The PDK used here is IHP SG13G2 with a modified .lib file: the timing, capacitance and power values were changed, while the .lef, .gds and wire RC files are unchanged. All results below are for the modified .lib, and differ from what the original PDK gives.

### src/rtl/perf_event_monitor_pkg.sv
`default_nettype none
// ============================================================================
// Module   : perf_pkg
// Brief    : Shared constants and helpers for the performance-event monitor.
// Revision : 1.0 - initial release
// ============================================================================
package perf_pkg;

    localparam int NUM_CNT = 6;

    localparam logic [2:0] ADDR_CYC   = 3'd0;
    localparam logic [2:0] ADDR_INST  = 3'd1;
    localparam logic [2:0] ADDR_BR    = 3'd2;
    localparam logic [2:0] ADDR_MISP  = 3'd3;
    localparam logic [2:0] ADDR_FLUSH = 3'd4;
    localparam logic [2:0] ADDR_STALL = 3'd5;
    localparam logic [2:0] ADDR_OVF   = 3'd6;
    localparam logic [2:0] ADDR_ID    = 3'd7;

    localparam logic [31:0] PERF_ID = 32'h5045_5246;

    // Number of valid issue slots; a zero instruction word marks an empty slot.
    function automatic logic [1:0] slot_count(input logic [31:0] instr_a,
                                              input logic [31:0] instr_b);
        return {1'b0, (instr_a != 32'd0)} + {1'b0, (instr_b != 32'd0)};
    endfunction

endpackage
`default_nettype wire

### src/rtl/perf_event_monitor_counter.sv
`default_nettype none
// ============================================================================
// Module   : perf_counter
// Brief    : One live event counter with sticky wrap flag and snapshot shadow.
// Revision : 1.0 - initial release
// ============================================================================
module perf_counter #(
    parameter int CNT_W = 64
) (
    input  logic             clk,
    input  logic             Reset,
    input  logic             clear,
    input  logic [1:0]       inc,
    input  logic             snap,
    output logic [CNT_W-1:0] live,
    output logic [CNT_W-1:0] shadow,
    output logic             ovf,
    output logic             ovf_shadow
);

    logic [CNT_W-1:0] r_live_q;
    logic [CNT_W-1:0] w_live_d;
    logic [CNT_W-1:0] r_shadow_q;
    logic [CNT_W-1:0] w_shadow_d;
    logic             r_ovf_q;
    logic             w_ovf_d;
    logic             r_ovf_shadow_q;
    logic             w_ovf_shadow_d;
    logic [CNT_W:0]   w_sum;

    // The extra sum bit is the wrap indication, which also covers the +2 case.
    always_comb begin
        w_sum          = {1'b0, r_live_q} + {{(CNT_W-1){1'b0}}, inc};
        w_live_d       = w_sum[CNT_W-1:0];
        w_ovf_d        = r_ovf_q | w_sum[CNT_W];
        if (clear) begin
            w_live_d = '0;
            w_ovf_d  = 1'b0;
        end
        w_shadow_d     = snap ? r_live_q : r_shadow_q;
        w_ovf_shadow_d = snap ? r_ovf_q  : r_ovf_shadow_q;
    end

    always_ff @(posedge clk) begin
        if (Reset) begin
            r_live_q       <= '0;
            r_shadow_q     <= '0;
            r_ovf_q        <= 1'b0;
            r_ovf_shadow_q <= 1'b0;
        end else begin
            r_live_q       <= w_live_d;
            r_shadow_q     <= w_shadow_d;
            r_ovf_q        <= w_ovf_d;
            r_ovf_shadow_q <= w_ovf_shadow_d;
        end
    end

    assign live       = r_live_q;
    assign shadow     = r_shadow_q;
    assign ovf        = r_ovf_q;
    assign ovf_shadow = r_ovf_shadow_q;

endmodule
`default_nettype wire

### src/rtl/perf_event_monitor.sv
`default_nettype none
// ============================================================================
// Module   : perf_event_monitor
// Brief    : Pipeline event counters with atomic snapshot and registered reads.
// Revision : 1.0 - initial release
// ============================================================================
module perf_event_monitor #(
    parameter int CNT_W = 64
) (
    input  logic             clk,
    input  logic             Reset,
    input  logic             count_en,
    input  logic             clear,
    input  logic             snapshot,
    input  logic [31:0]      instruction_0,
    input  logic [31:0]      instruction_1,
    input  logic             Branch_EX,
    input  logic             falseTaken,
    input  logic             falseNotTaken,
    input  logic             Flush,
    input  logic             hazard_detected,
    input  logic             rd_en,
    input  logic [2:0]       rd_addr,
    output logic             rd_valid,
    output logic [CNT_W-1:0] rd_data
);
    import perf_pkg::*;

    localparam logic [63:0] c_id_ext = {32'd0, PERF_ID};

    logic [1:0]         w_inc [NUM_CNT];
    logic [CNT_W-1:0]   w_live [NUM_CNT];
    logic [CNT_W-1:0]   w_shadow [NUM_CNT];
    logic [NUM_CNT-1:0] w_ovf;
    logic [NUM_CNT-1:0] w_ovf_shadow;
    logic [NUM_CNT-1:0] w_unused_live;
    logic [CNT_W-1:0]   w_id;
    logic [CNT_W-1:0]   w_ovf_ext;

    logic               r_rd_valid_q;
    logic               w_rd_valid_d;
    logic [CNT_W-1:0]   r_rd_data_q;
    logic [CNT_W-1:0]   w_rd_data_d;

    always_comb begin
        for (int i = 0; i < NUM_CNT; i++) begin
            w_inc[i] = 2'd0;
        end
        if (count_en) begin
            w_inc[ADDR_CYC]   = 2'd1;
            w_inc[ADDR_INST]  = slot_count(instruction_0, instruction_1);
            w_inc[ADDR_BR]    = {1'b0, Branch_EX};
            w_inc[ADDR_MISP]  = {1'b0, Branch_EX & (falseTaken | falseNotTaken)};
            w_inc[ADDR_FLUSH] = {1'b0, Flush};
            w_inc[ADDR_STALL] = {1'b0, hazard_detected};
        end
    end

    generate
        for (genvar gi = 0; gi < NUM_CNT; gi++) begin : g_cnt
            perf_counter #(
                .CNT_W (CNT_W)
            ) u_cnt (
                .clk        (clk),
                .Reset      (Reset),
                .clear      (clear),
                .inc        (w_inc[gi]),
                .snap       (snapshot),
                .live       (w_live[gi]),
                .shadow     (w_shadow[gi]),
                .ovf        (w_ovf[gi]),
                .ovf_shadow (w_ovf_shadow[gi])
            );
            // Live values are only observable through the shadows.
            assign w_unused_live[gi] = (^w_live[gi]) ^ w_ovf[gi];
        end
    endgenerate

    assign w_id      = c_id_ext[CNT_W-1:0];
    assign w_ovf_ext = {{(CNT_W-NUM_CNT){1'b0}}, w_ovf_shadow};

    always_comb begin
        w_rd_valid_d = rd_en;
        w_rd_data_d  = r_rd_data_q;
        if (rd_en) begin
            case (rd_addr)
                ADDR_CYC:   w_rd_data_d = w_shadow[0];
                ADDR_INST:  w_rd_data_d = w_shadow[1];
                ADDR_BR:    w_rd_data_d = w_shadow[2];
                ADDR_MISP:  w_rd_data_d = w_shadow[3];
                ADDR_FLUSH: w_rd_data_d = w_shadow[4];
                ADDR_STALL: w_rd_data_d = w_shadow[5];
                ADDR_OVF:   w_rd_data_d = w_ovf_ext;
                default:    w_rd_data_d = w_id;
            endcase
        end
    end

    always_ff @(posedge clk) begin
        if (Reset) begin
            r_rd_valid_q <= 1'b0;
            r_rd_data_q  <= '0;
        end else begin
            r_rd_valid_q <= w_rd_valid_d;
            r_rd_data_q  <= w_rd_data_d;
        end
    end

    assign rd_valid = r_rd_valid_q;
    assign rd_data  = r_rd_data_q;

endmodule
`default_nettype wire

### config.mk
export PLATFORM = ihp-sg13g2
export DESIGN_NAME = perf_event_monitor
export DESIGN_NICKNAME = d
export VERILOG_FILES = /design/src/rtl/perf_event_monitor_pkg.sv /design/src/rtl/perf_event_monitor_counter.sv /design/src/rtl/perf_event_monitor.sv
export SDC_FILE = /design/constraint.sdc
export NUM_CORES = 2
export LEC_CHECK = 0
export BUFFER_PORTS_ARGS = -buffer_cell sg13g2_buf_2
export CAP_MARGIN = 15
export CORE_ASPECT_RATIO = 1.75
export CORE_MARGIN = 20
export CORE_UTILIZATION = 35
export CTS_BUF_LIST = sg13g2_buf_4 sg13g2_buf_8
export DETAILED_ROUTE_END_ITERATION = 12
export LIB_FILES = /design/modified/sg13g2_stdcell_typ_1p20V_25C.lib
export PLACE_DENSITY = 0.48
export SYNTH_ARGS = -nofsm -noshare
export SYNTH_HDL_FRONTEND = slang
export SYNTH_HIERARCHICAL = 1
export SYNTH_SLANG_ARGS = --single-unit
export TNS_END_PERCENT = 100
### constraint.sdc
create_clock -name clk -period 2.6 [get_ports clk]
set_input_delay 0.26 -clock clk [delete_from_list [all_inputs] [get_ports clk]]
set_output_delay 0.26 -clock clk [all_outputs]
set_load 0.05 [all_outputs]
### ihp-sg13g2_excerpts/config.mk
# Some lines of ihp-sg13g2/config.mk
# The design's config.mk overrides what is set with ?=.
export DONT_USE_CELLS += \
sg13g2_lgcp_1 \
sg13g2_sighold \
sg13g2_slgcp_1 \
sg13g2_dfrbp_2
export MIN_ROUTING_LAYER    ?= Metal2
export MAX_ROUTING_LAYER    ?= Metal5
### ihp-sg13g2_excerpts/tech.lef
# Some lines of ihp-sg13g2/lef/sg13g2_tech.lef
LAYER Metal2
  TYPE ROUTING ;
  DIRECTION VERTICAL ;
  PITCH 0.48 ;
  WIDTH 0.20 ;
END Metal2
LAYER Metal3
  TYPE ROUTING ;
  DIRECTION HORIZONTAL ;
  PITCH 0.42 ;
  WIDTH 0.20 ;
END Metal3
LAYER Metal4
  TYPE ROUTING ;
  DIRECTION VERTICAL ;
  PITCH 0.48 ;
  WIDTH 0.20 ;
END Metal4
LAYER Metal5
  TYPE ROUTING ;
  DIRECTION HORIZONTAL ;
  PITCH 0.42 ;
  WIDTH 0.20 ;
END Metal5
# Some lines of ihp-sg13g2/lef/sg13g2_stdcell.lef
SITE CoreSite
  CLASS CORE ;
  SIZE 0.48 BY 3.78 ;
END CoreSite
### ihp-sg13g2_excerpts/setRC.tcl
# Some lines of ihp-sg13g2/setRC.tcl
# kohm/um and pF/um, for estimates until the routed wires are extracted.
set_layer_rc -layer Metal2 -resistance 2.53519E-03 -capacitance 1.69121E-04
set_layer_rc -layer Metal3 -resistance 1.54329E-03 -capacitance 1.82832E-04
set_layer_rc -layer Metal4 -resistance 6.31424E-04 -capacitance 1.66454E-04
set_layer_rc -layer Metal5 -resistance 6.84051E-04 -capacitance 8.57431E-05
set_wire_rc -signal -resistance 2.07259E-03 -capacitance 1.73072E-04
set_wire_rc -clock -resistance 2.48603E-03 -capacitance 1.44812E-04
### ihp-sg13g2_excerpts/modified/cells.lib
/* modified .lib (not the original values) */
/* Excerpt of the modified library that the flow read. It holds, for a selection of cell families,
   the type with the most total area after synthesis. It also covers part of the worst setup path
   after layout. Some of that path's arcs have their delay table, with only the index points near
   the path's slews and loads. Further tables are examples, with their first few index points only.
   Everything else is left out. */
/* /design/modified/sg13g2_stdcell_typ_1p20V_25C.lib (modified) */
library (sg13g2_stdcell_typ_1p20V_25C) {
  delay_model : table_lookup;
  capacitive_load_unit (1,pf);
  leakage_power_unit : "1pW";
  time_unit : "1ns";
  voltage_unit : "1V";
  input_threshold_pct_fall : 50;
  input_threshold_pct_rise : 50;
  nom_voltage : 1.2;
  output_threshold_pct_fall : 50;
  output_threshold_pct_rise : 50;
  slew_lower_threshold_pct_fall : 20;
  slew_lower_threshold_pct_rise : 20;
  slew_upper_threshold_pct_fall : 80;
  slew_upper_threshold_pct_rise : 80;
  power_lut_template (POWER_7x7ds1) {
    variable_1 : input_transition_time;
    variable_2 : total_output_net_capacitance;
  }
  lu_table_template (TIMING_DELAY_7x7ds1) {
    variable_1 : input_net_transition;
    variable_2 : total_output_net_capacitance;
  }
  power_lut_template (passive_POWER_7x1ds1) {
    variable_1 : input_transition_time;
  }
  cell (sg13g2_a21oi_1) {
    area : 9.072;
    cell_leakage_power : 147.675;
    pin (Y) {
      direction : "output";
      function : "!((A1*A2)+B1)";
      max_capacitance : 0.3;
      timing () {
        related_pin : "A1";
        timing_sense : negative_unate;
        timing_type : combinational;
        cell_fall (TIMING_DELAY_7x7ds1) {
          index_1 ("0.0186, 0.0966, 0.174");
          index_2 ("0.001, 0.0234");
          values ( \
            "0.0256667, 0.0872801", \
            "0.0446112, 0.114587", \
            "0.0564631, 0.138603" \
          );
        }
      }
      internal_power () {
        related_pin : "B1";
        rise_power (POWER_7x7ds1) {
          index_1 ("0.0186, 0.0966");
          index_2 ("0.001, 0.0234, 0.039");
          values ( \
            "0.00220478, 0.00264468, 0.0026041", \
            "0.00214634, 0.00240001, 0.00244723" \
          );
        }
      }
    }
    pin (A1) {
      direction : "input";
      capacitance : 0.00268239;
    }
    pin (A2) {
      direction : "input";
      capacitance : 0.00271405;
    }
    pin (B1) {
      direction : "input";
      capacitance : 0.00256168;
    }
  }
  cell (sg13g2_and2_1) {
    area : 9.072;
    cell_leakage_power : 158.251;
    pin (X) {
      direction : "output";
      function : "(A*B)";
      max_capacitance : 0.3;
      timing () {
        related_pin : "A";
        timing_sense : positive_unate;
        timing_type : combinational;
        cell_rise (TIMING_DELAY_7x7ds1) {
          index_1 ("0.0186, 0.0966, 0.174");
          index_2 ("0.001, 0.0234");
          values ( \
            "0.0404415, 0.0824", \
            "0.0600772, 0.102629", \
            "0.0729627, 0.116019" \
          );
        }
      }
    }
    pin (A) {
      direction : "input";
      capacitance : 0.00239001;
    }
    pin (B) {
      direction : "input";
      capacitance : 0.00238395;
    }
  }
  cell (sg13g2_buf_1) {
    area : 7.2576;
    cell_leakage_power : 134.587;
    pin (X) {
      direction : "output";
      function : "A";
      max_capacitance : 0.3;
      timing () {
        related_pin : "A";
        timing_sense : positive_unate;
        timing_type : combinational;
        cell_fall (TIMING_DELAY_7x7ds1) {
          index_1 ("0.0186, 0.0966, 0.174, 0.3294, 0.6408");
          index_2 ("0.001, 0.0234, 0.039, 0.0648");
          values ( \
            "0.0453205, 0.0927863, 0.122786, 0.172144", \
            "0.0735139, 0.122237, 0.152293, 0.201691", \
            "0.0906621, 0.140579, 0.170729, 0.220259", \
            "0.114144, 0.167347, 0.197415, 0.247", \
            "0.145056, 0.204054, 0.234152, 0.283619" \
          );
        }
      }
    }
    pin (A) {
      direction : "input";
      capacitance : 0.00219549;
    }
  }
  cell (sg13g2_dfrbpq_1) {
    area : 48.9888;
    cell_leakage_power : 556.462;
    pin (Q) {
      direction : "output";
      function : "IQ";
      max_capacitance : 0.3;
      timing () {
        related_pin : "CLK";
        timing_sense : non_unate;
        timing_type : rising_edge;
        cell_rise (TIMING_DELAY_7x7ds1) {
          index_1 ("0.0186, 0.0966");
          index_2 ("0.0648, 0.108");
          values ( \
            "0.343477, 0.46541", \
            "0.382139, 0.504152" \
          );
        }
      }
    }
    pin (CLK) {
      direction : "input";
      capacitance : 0.00252041;
      internal_power () {
        rise_power (passive_POWER_7x1ds1) {
          index_1 ("0.0186, 0.0966");
          values ( \
            "0.0128143, 0.0123662" \
          );
        }
      }
    }
    pin (D) {
      direction : "input";
      capacitance : 0.00129185;
    }
    pin (RESET_B) {
      direction : "input";
      capacitance : 0.00462886;
    }
    ff (IQ,IQN) {
      clear : "RESET_B'";
      clocked_on : "CLK";
      next_state : "D";
    }
  }
  cell (sg13g2_inv_1) {
    area : 5.4432;
    cell_leakage_power : 55.4428;
    pin (Y) {
      direction : "output";
      function : "!(A)";
      max_capacitance : 0.3;
      timing () {
        related_pin : "A";
        timing_sense : negative_unate;
        timing_type : combinational;
        cell_rise (TIMING_DELAY_7x7ds1) {
          index_1 ("0.0186, 0.0966");
          index_2 ("0.001, 0.0234");
          values ( \
            "0.0141896, 0.0585789", \
            "0.027485, 0.0878915" \
          );
        }
      }
    }
    pin (A) {
      direction : "input";
      capacitance : 0.00263805;
    }
  }
  cell (sg13g2_mux2_1) {
    area : 18.144;
    cell_leakage_power : 285.753;
    pin (X) {
      direction : "output";
      function : "(!S*A0)+(S*A1)";
      max_capacitance : 0.3;
      timing () {
        related_pin : "A0";
        timing_sense : positive_unate;
        timing_type : combinational;
        cell_rise (TIMING_DELAY_7x7ds1) {
          index_1 ("0.0186, 0.0966, 0.174");
          index_2 ("0.001, 0.0234");
          values ( \
            "0.0660981, 0.125182", \
            "0.0958103, 0.155173", \
            "0.116029, 0.176139" \
          );
        }
      }
    }
    pin (A0) {
      direction : "input";
      capacitance : 0.00286397;
    }
    pin (A1) {
      direction : "input";
      capacitance : 0.00297115;
    }
    pin (S) {
      direction : "input";
      capacitance : 0.00520182;
    }
  }
  cell (sg13g2_nand2_1) {
    area : 7.2576;
    cell_leakage_power : 66.6214;
    pin (Y) {
      direction : "output";
      function : "!(A*B)";
      max_capacitance : 0.3;
      internal_power () {
        related_pin : "B";
        rise_power (POWER_7x7ds1) {
          index_1 ("0.0186, 0.0966");
          index_2 ("0.001, 0.0234");
          values ( \
            "0.00251278, 0.00270283", \
            "0.00231626, 0.00252747" \
          );
        }
      }
    }
    pin (A) {
      direction : "input";
      capacitance : 0.00253962;
    }
    pin (B) {
      direction : "input";
      capacitance : 0.00262075;
    }
  }
  cell (sg13g2_nand4_1) {
    area : 10.8864;
    pin (Y) {
      direction : "output";
      function : "!(A*B*C*D)";
      max_capacitance : 0.3;
      timing () {
        related_pin : "A";
        timing_sense : negative_unate;
        timing_type : combinational;
        cell_fall (TIMING_DELAY_7x7ds1) {
          index_1 ("0.174, 0.3294");
          index_2 ("0.001, 0.0234");
          values ( \
            "0.0823794, 0.245223", \
            "0.103733, 0.293887" \
          );
        }
      }
    }
    pin (A) {
      direction : "input";
      capacitance : 0.00252651;
    }
    pin (B) {
      direction : "input";
      capacitance : 0.0026491;
    }
    pin (C) {
      direction : "input";
      capacitance : 0.00266558;
    }
    pin (D) {
      direction : "input";
      capacitance : 0.00263942;
    }
  }
  cell (sg13g2_nor2_1) {
    area : 7.2576;
    cell_leakage_power : 76.2896;
    pin (Y) {
      direction : "output";
      function : "!(A+B)";
      max_capacitance : 0.3;
    }
    pin (A) {
      direction : "input";
      capacitance : 0.003588;
    }
    pin (B) {
      direction : "input";
      capacitance : 0.00344449;
    }
  }
  cell (sg13g2_nor4_2) {
    area : 21.7728;
    pin (Y) {
      direction : "output";
      function : "!(A+B+C+D)";
      max_capacitance : 0.6;
      timing () {
        related_pin : "B";
        timing_sense : negative_unate;
        timing_type : combinational;
        cell_rise (TIMING_DELAY_7x7ds1) {
          index_1 ("0.0966, 0.174");
          index_2 ("0.001, 0.0468");
          values ( \
            "0.0869695, 0.269219", \
            "0.0978674, 0.283234" \
          );
        }
      }
    }
    pin (A) {
      direction : "input";
      capacitance : 0.00679548;
    }
    pin (B) {
      direction : "input";
      capacitance : 0.00674625;
    }
    pin (C) {
      direction : "input";
      capacitance : 0.00669303;
    }
    pin (D) {
      direction : "input";
      capacitance : 0.00653008;
    }
  }
  cell (sg13g2_o21ai_1) {
    area : 9.072;
    cell_leakage_power : 151.968;
    pin (Y) {
      direction : "output";
      function : "!((A1+A2)*B1)";
      max_capacitance : 0.3;
      timing () {
        related_pin : "A2";
        timing_sense : negative_unate;
        timing_type : combinational;
        cell_rise (TIMING_DELAY_7x7ds1) {
          index_1 ("0.0966, 0.174");
          index_2 ("0.001, 0.0234, 0.039");
          values ( \
            "0.0993241, 0.284751, 0.406479", \
            "0.122652, 0.324078, 0.446301" \
          );
        }
      }
    }
    pin (A1) {
      direction : "input";
      capacitance : 0.00310183;
    }
    pin (A2) {
      direction : "input";
      capacitance : 0.00307335;
    }
    pin (B1) {
      direction : "input";
      capacitance : 0.00295286;
    }
  }
  cell (sg13g2_or3_1) {
    area : 12.7008;
    cell_leakage_power : 109.731;
    pin (X) {
      direction : "output";
      function : "(A+B+C)";
      max_capacitance : 0.3;
      timing () {
        related_pin : "A";
        timing_sense : positive_unate;
        timing_type : combinational;
        cell_rise (TIMING_DELAY_7x7ds1) {
          index_1 ("0.0186, 0.0966, 0.174");
          index_2 ("0.001, 0.0234, 0.039");
          values ( \
            "0.0471262, 0.0965038, 0.128412", \
            "0.0769727, 0.126638, 0.158517", \
            "0.0972645, 0.147727, 0.179579" \
          );
        }
      }
    }
    pin (A) {
      direction : "input";
      capacitance : 0.00303525;
    }
    pin (B) {
      direction : "input";
      capacitance : 0.00295733;
    }
    pin (C) {
      direction : "input";
      capacitance : 0.0028116;
    }
  }
  cell (sg13g2_tiehi) {
    area : 7.2576;
    cell_leakage_power : 41.8076;
    pin (L_HI) {
      direction : "output";
      function : "1";
    }
  }
  cell (sg13g2_xor2_1) {
    area : 14.5152;
    cell_leakage_power : 118.283;
    pin (X) {
      direction : "output";
      function : "(A^B)";
      max_capacitance : 0.3;
      timing () {
        related_pin : "A";
        timing_sense : non_unate;
        timing_type : combinational;
        cell_rise (TIMING_DELAY_7x7ds1) {
          index_1 ("0.0186, 0.0966");
          index_2 ("0.001, 0.0234, 0.039");
          values ( \
            "0.0346485, 0.112494, 0.165809", \
            "0.0515304, 0.132023, 0.185512" \
          );
        }
      }
    }
    pin (A) {
      direction : "input";
      capacitance : 0.00574527;
    }
    pin (B) {
      direction : "input";
      capacitance : 0.00513561;
    }
  }
}
The following results are with the modified .lib, not the original.
---- The excerpt's cells in the synthesized netlist ----
cells by type
  library cell                   number  area of all instances (um2)
  dfrbpq_1                       845     41,395.5
  a21oi_1                        670     6,078.2
  nand2_1                        550     3,991.7
  o21ai_1                        255     2,313.4
  nand4_1                        203     2,209.9
  nor2_1                         288     2,090.2
  buf_1                          281     2,039.4
  or3_1                          138     1,752.7
  xor2_1                         114     1,654.7
  mux2_1                         56      1,016.1
  and2_1                         69      626.0
  inv_1                          96      522.5
  nor4_2                         12      261.3
  tiehi                          7       50.8
  types not in the excerpt (26)  1,220   13,623.8
  all cells                      4,804   79,626.3

---- Cell delays on the worst setup path of the routed design ----
Loads are pin plus wire capacitance. Wire resistance can move a delay away from a plain table lookup.
start of the path
  path type ............................... register -> register
  launch clock arrival .................... 0.3537 ns
arcs
  library cell  arc       edge in and out  input wire delay (ns)  input transition (ns)  load (pF)  arc delay (ns)
  dfrbpq_1      CLK -> Q  rise -> rise     0.0000                 0.0300                 0.0678     0.3564
  nand4_1       A -> Y    rise -> fall     0.0016                 0.2835                 0.0128     0.1934
  nor4_2        B -> Y    fall -> rise     0.0001                 0.1651                 0.0445     0.2712
  nand4_1       B -> Y    rise -> fall     0.0018                 0.2782                 0.0152     0.2184
  buf_1         A -> X    fall -> fall     0.0004                 0.1784                 0.0359     0.1647
  buf_1         A -> X    fall -> fall     0.0016                 0.1014                 0.0316     0.1389
  buf_1         A -> X    fall -> fall     0.0005                 0.0892                 0.0396     0.1503
  o21ai_1       A2 -> Y   fall -> rise     0.0006                 0.1100                 0.0038     0.1269
  a21oi_1       A1 -> Y   rise -> fall     0.0000                 0.0965                 0.0039     0.0537
at the end point
  data arrival time ....................... 2.0343 ns
  required time ........................... 2.8347 ns
  setup slack ............................. 0.8004 ns

The following results are with the modified .lib, not the original.
==> qor.json <==
{
  "outcome": {"value": "complete, but fails checks"},
  "failing_checks": {"value": "fanout limit"},
  "place_hpwl": {"value": 178000, "unit": "µm"},
  "wl_metal4": {"value": 10200, "unit": "µm"},
  "antenna_found_initial": {"value": 6},
  "die-area": {"value": 269000, "unit": "µm²"},
  "post_synthesis_mean_instance_area": {"value": 16.6, "unit": "µm²"},
  "core_area": {"value": 226000, "unit": "µm²"},
  "maxSlewViolCount": {"value": 0},
  "total_gr_overflow": {"value": 0},
  "global_route.usage.total": {"value": 0.103},
  "max_slew.worst_pin.slew": {"value": 0.553, "unit": "ns"},
  "initial_utilization": {"value": 0.353},
  "worst_slew_margin_rel": {"value": 0.779},
  "io_pins": {"value": 143},
  "numCtsBuffers": {"value": 123},
  "syn_inst": {"value": 4804},
  "tap-cell-count": {"value": 0},
  "critPathSlowestCell": {"value": "sg13g2_dfrbpq_1"},
  "grt_setup_unrepaired": {"value": "no"},
  "clock-skew-final": {"value": 0.0228, "unit": "ns"},
  "cpMostUsedCell": {"value": "sg13g2_buf_1"},
  "vias_per_cell": {"value": 6.27},
  "dr_total_vias": {"value": 37500},
  "latest_clock_arrival_within_the_worst_skew_pair": {"value": 0.37, "unit": "ns"},
  "power_density": {"value": 310, "unit": "nW/µm²"},
  "drt-pass1-iter-count": {"value": 5},
  "synth_sequential_area_ratio": {"value": 0.520},
  "drv_cap": {"value": 0},
  "final_nets": {"value": 6051},
  "commonest_non_fill_non_tap_cells_in_the_layout": {"value": "sg13g2_dfrbpq_1, sg13g2_tiehi, sg13g2_a21oi_1, sg13g2_nand2_1, sg13g2_buf_1"},
  "type_of_the_tightest_min_delay_check": {"value": "input port to flip-flop"},
  "critical_path.cell_chain": {"value": "nand4_1 -> nor4_2 -> nand4_1 -> buf_1 -> buf_1 -> buf_1 -> o21ai_1 -> a21oi_1"},
  "postCtsHoldBufs": {"value": 0},
  "drive_gt1_frac": {"value": 0.0555},
  "htree_levels": {"value": 4},
  "worst-endpoint-required": {"value": 2.83, "unit": "ns"},
  "p_leak": {"value": 6650, "unit": "nW"},
  "clock_path_buffers": {"value": 3},
  "setup.worst_path.class": {"value": "flip-flop to flip-flop"},
  "setup.worst_path.start_class": {"value": "flip-flop"},
  "cts.sinks": {"value": 845},
  "area_growth_from_synthesis_to_final_layout": {"value": 12.2, "unit": "%"},
  "place.gp.congestion": {"value": 0.505},
  "setup_viol": {"value": 0},
  "floorplan.die.height": {"value": 671, "unit": "µm"},
  "cts_tree": {"value": "built"},
  "wire_per_inst": {"value": 36.2, "unit": "µm"},
  "cp_slowest_stage_delay": {"value": 0.36, "unit": "ns"},
  "stdcell_count": {"value": 5979},
  "synth_seq_cells": {"value": 845},
  "grt_first_pass_wirelength": {"value": 306000, "unit": "µm"},
  "antenna-diode-count": {"value": 0},
  "cts.reportedPaths.clkPinSlew": {"value": 0.03, "unit": "ns"},
  "max_freq": {"value": 556, "unit": "MHz"},
  "path_max_fanout": {"value": 8},
  "timing.final.crit_share": {"value": 0.692},
  "timing_hold_violations_final": {"value": 0},
  "final.setup.worst_slack": {"value": 0.800, "unit": "ns"},
  "post_route_worst_hold_slack": {"value": 0.110, "unit": "ns"},
  "fin_tns_setup": {"value": 0, "unit": "ns"},
  "power.ir.vdd_worst": {"value": 0.0179, "unit": "V"},
  "crit_path_end_kind": {"value": "flip-flop"},
  "regToRegSetupSlack": {"value": 0.80, "unit": "ns"},
  "ctsResizeCount": {"value": 0},
  "dp_worst_setup_slack": {"value": 0.536, "unit": "ns"},
  "placement.io_buffers": {"value": 142},
  "row_count": {"value": 166},
  "final_antenna_net_count": {"value": 0},
  "mappedNetlistArea": {"value": 79600, "unit": "µm²"},
  "synth_top_flop_cell": {"value": "sg13g2_dfrbpq_1"},
  "first_iter_violations": {"value": 2519},
  "clock_tree.root_cell": {"value": "sg13g2_buf_8"},
  "route.detailed.drc": {"value": 0},
  "period_needed": {"value": 1.80, "unit": "ns"},
  "yosysUniqueCellTypes": {"value": 40},
  "dp_cells": {"value": 5848},
  "wl": {"value": 217000, "unit": "µm"},
  "worst-endpoint-arrival": {"value": 2.03, "unit": "ns"},
  "postCtsSetupBuffers": {"value": 0},
  "grt_pass1_vias": {"value": 36600},
  "ys_warn_count": {"value": 9},
  "die_x": {"value": 401, "unit": "µm"},
  "cp_num_buf_inv": {"value": 3},
  "grt_max_degree": {"value": 17},
  "cp_top_family": {"value": "simple AND/OR/NAND/NOR gates"},
  "wirelength_metal2": {"value": 123000, "unit": "µm"},
  "metal3RoutedLength": {"value": 83100, "unit": "µm"},
  "drv_fanout": {"value": 1}
}
-- path summary, 6_finish.rpt --
kind / from / to / cells after the start
hold reg to reg: g_cnt[2].u_cnt/ovf / g_cnt[2].u_cnt/ovf / 2
setup reg to reg: g_cnt[5].u_cnt/live[10] / g_cnt[5].u_cnt/live[44] / 8
hold / removal: clear / g_cnt[1].u_cnt/live[33] / 3
setup / recovery: g_cnt[5].u_cnt/live[10] / g_cnt[5].u_cnt/live[44] / 8
-- registers in the layout, indices dropped and copies added, names as in the netlist --
| name | flops |
|---|---|
| rd_data | 64 |
| g_cnt.u_cnt/ovf_shadow | 6 |
| rd_valid | 1 |
| g_cnt.u_cnt/ovf | 6 |
| g_cnt.u_cnt/shadow | 384 |
| g_cnt.u_cnt/live | 384 |
-- synthesized netlist by cell type, types with 2 or more instances --
| cell type | count | area share |
|---|---|---|
| sg13g2_a21o_1 | 4 | 0.00064 |
| sg13g2_a21oi_1 | 670 | 0.076 |
| sg13g2_a21oi_2 | 9 | 0.0016 |
| sg13g2_a221oi_1 | 22 | 0.0040 |
| sg13g2_a22oi_1 | 109 | 0.015 |
| sg13g2_and2_1 | 69 | 0.0079 |
| sg13g2_and3_1 | 31 | 0.0049 |
| sg13g2_and4_1 | 24 | 0.0044 |
| sg13g2_buf_1 | 281 | 0.026 |
| sg13g2_buf_16 | 6 | 0.0034 |
| sg13g2_buf_2 | 40 | 0.0046 |
| sg13g2_buf_4 | 25 | 0.0046 |
| sg13g2_buf_8 | 46 | 0.014 |
| sg13g2_dfrbpq_1 | 845 | 0.52 |
| sg13g2_inv_1 | 96 | 0.0066 |
| sg13g2_inv_2 | 2 | 0.00018 |
| sg13g2_mux2_1 | 56 | 0.013 |
| sg13g2_mux2_2 | 13 | 0.0033 |
| sg13g2_nand2_1 | 550 | 0.050 |
| sg13g2_nand2b_1 | 401 | 0.046 |
| sg13g2_nand3_1 | 173 | 0.020 |
| sg13g2_nand3b_1 | 25 | 0.0040 |
| sg13g2_nand4_1 | 203 | 0.028 |
| sg13g2_nor2_1 | 288 | 0.026 |
| sg13g2_nor2b_1 | 36 | 0.0041 |
| sg13g2_nor2b_2 | 7 | 0.0011 |
| sg13g2_nor3_1 | 38 | 0.0043 |
| sg13g2_nor4_1 | 70 | 0.0096 |
| sg13g2_nor4_2 | 12 | 0.0033 |
| sg13g2_o21ai_1 | 255 | 0.029 |
| sg13g2_or2_1 | 43 | 0.0049 |
| sg13g2_or3_1 | 138 | 0.022 |
| sg13g2_tiehi | 7 | 0.00064 |
| sg13g2_xnor2_1 | 91 | 0.017 |
| sg13g2_xor2_1 | 114 | 0.021 |
-- area by class of cell --
type	count	area (µm²)
tie cells	860	6240
flip-flops and latches	845	41400
inverters	98	537
fillers	14300	137000
clock inverters	2	12.7
repair buffers	590	4580
clock buffers	129	3040
multi-input cells	3455	33500
-- worst min-delay path, delay by kind of cell --
kind                   cells  cell delay, ns
buffers and inverters      1            0.10
and+or+nand+nor            2            0.09
-- where the power goes --
part / internal, W / switching (W)
Sequential: 0.0205 / 0.0000291
Combinational: 0.000319 / 0.000748
Clock: 0.00281 / 0.00330
-- metal layers --
layer,share of wire,global-route usage
Metal5,0.00039,0
Metal2,0.57,0.280
Metal4,0.047,0.00369
Metal3,0.38,0.141
-- cells by family after synthesis --
family	after synthesis	synth area share
xor gates and xnor gates	205	0.0374
and+or+nand+nor	2111	0.240
muxes	70	0.0165
other	8	0.000729
buffers and inverters	496	0.0585
DFF	845	0.520
AOI/OAI and AO/OA	1069	0.127
-- stage by stage --
step | util | power, W | cell area, µm²
final | 0.395 | 0.0277 | 89300
after global routing | 0.395 | 0.0284 | 89300
after CTS | 0.395 | 0.0278 | 89300
after detailed placement | 0.382 | 0.0218 | 86300
after global placement | 0.382 | 0.0218 | 86300
after floorplan | - | 0.0214 | 85800
No activity file was read; power rests on OpenSTA's default activity.
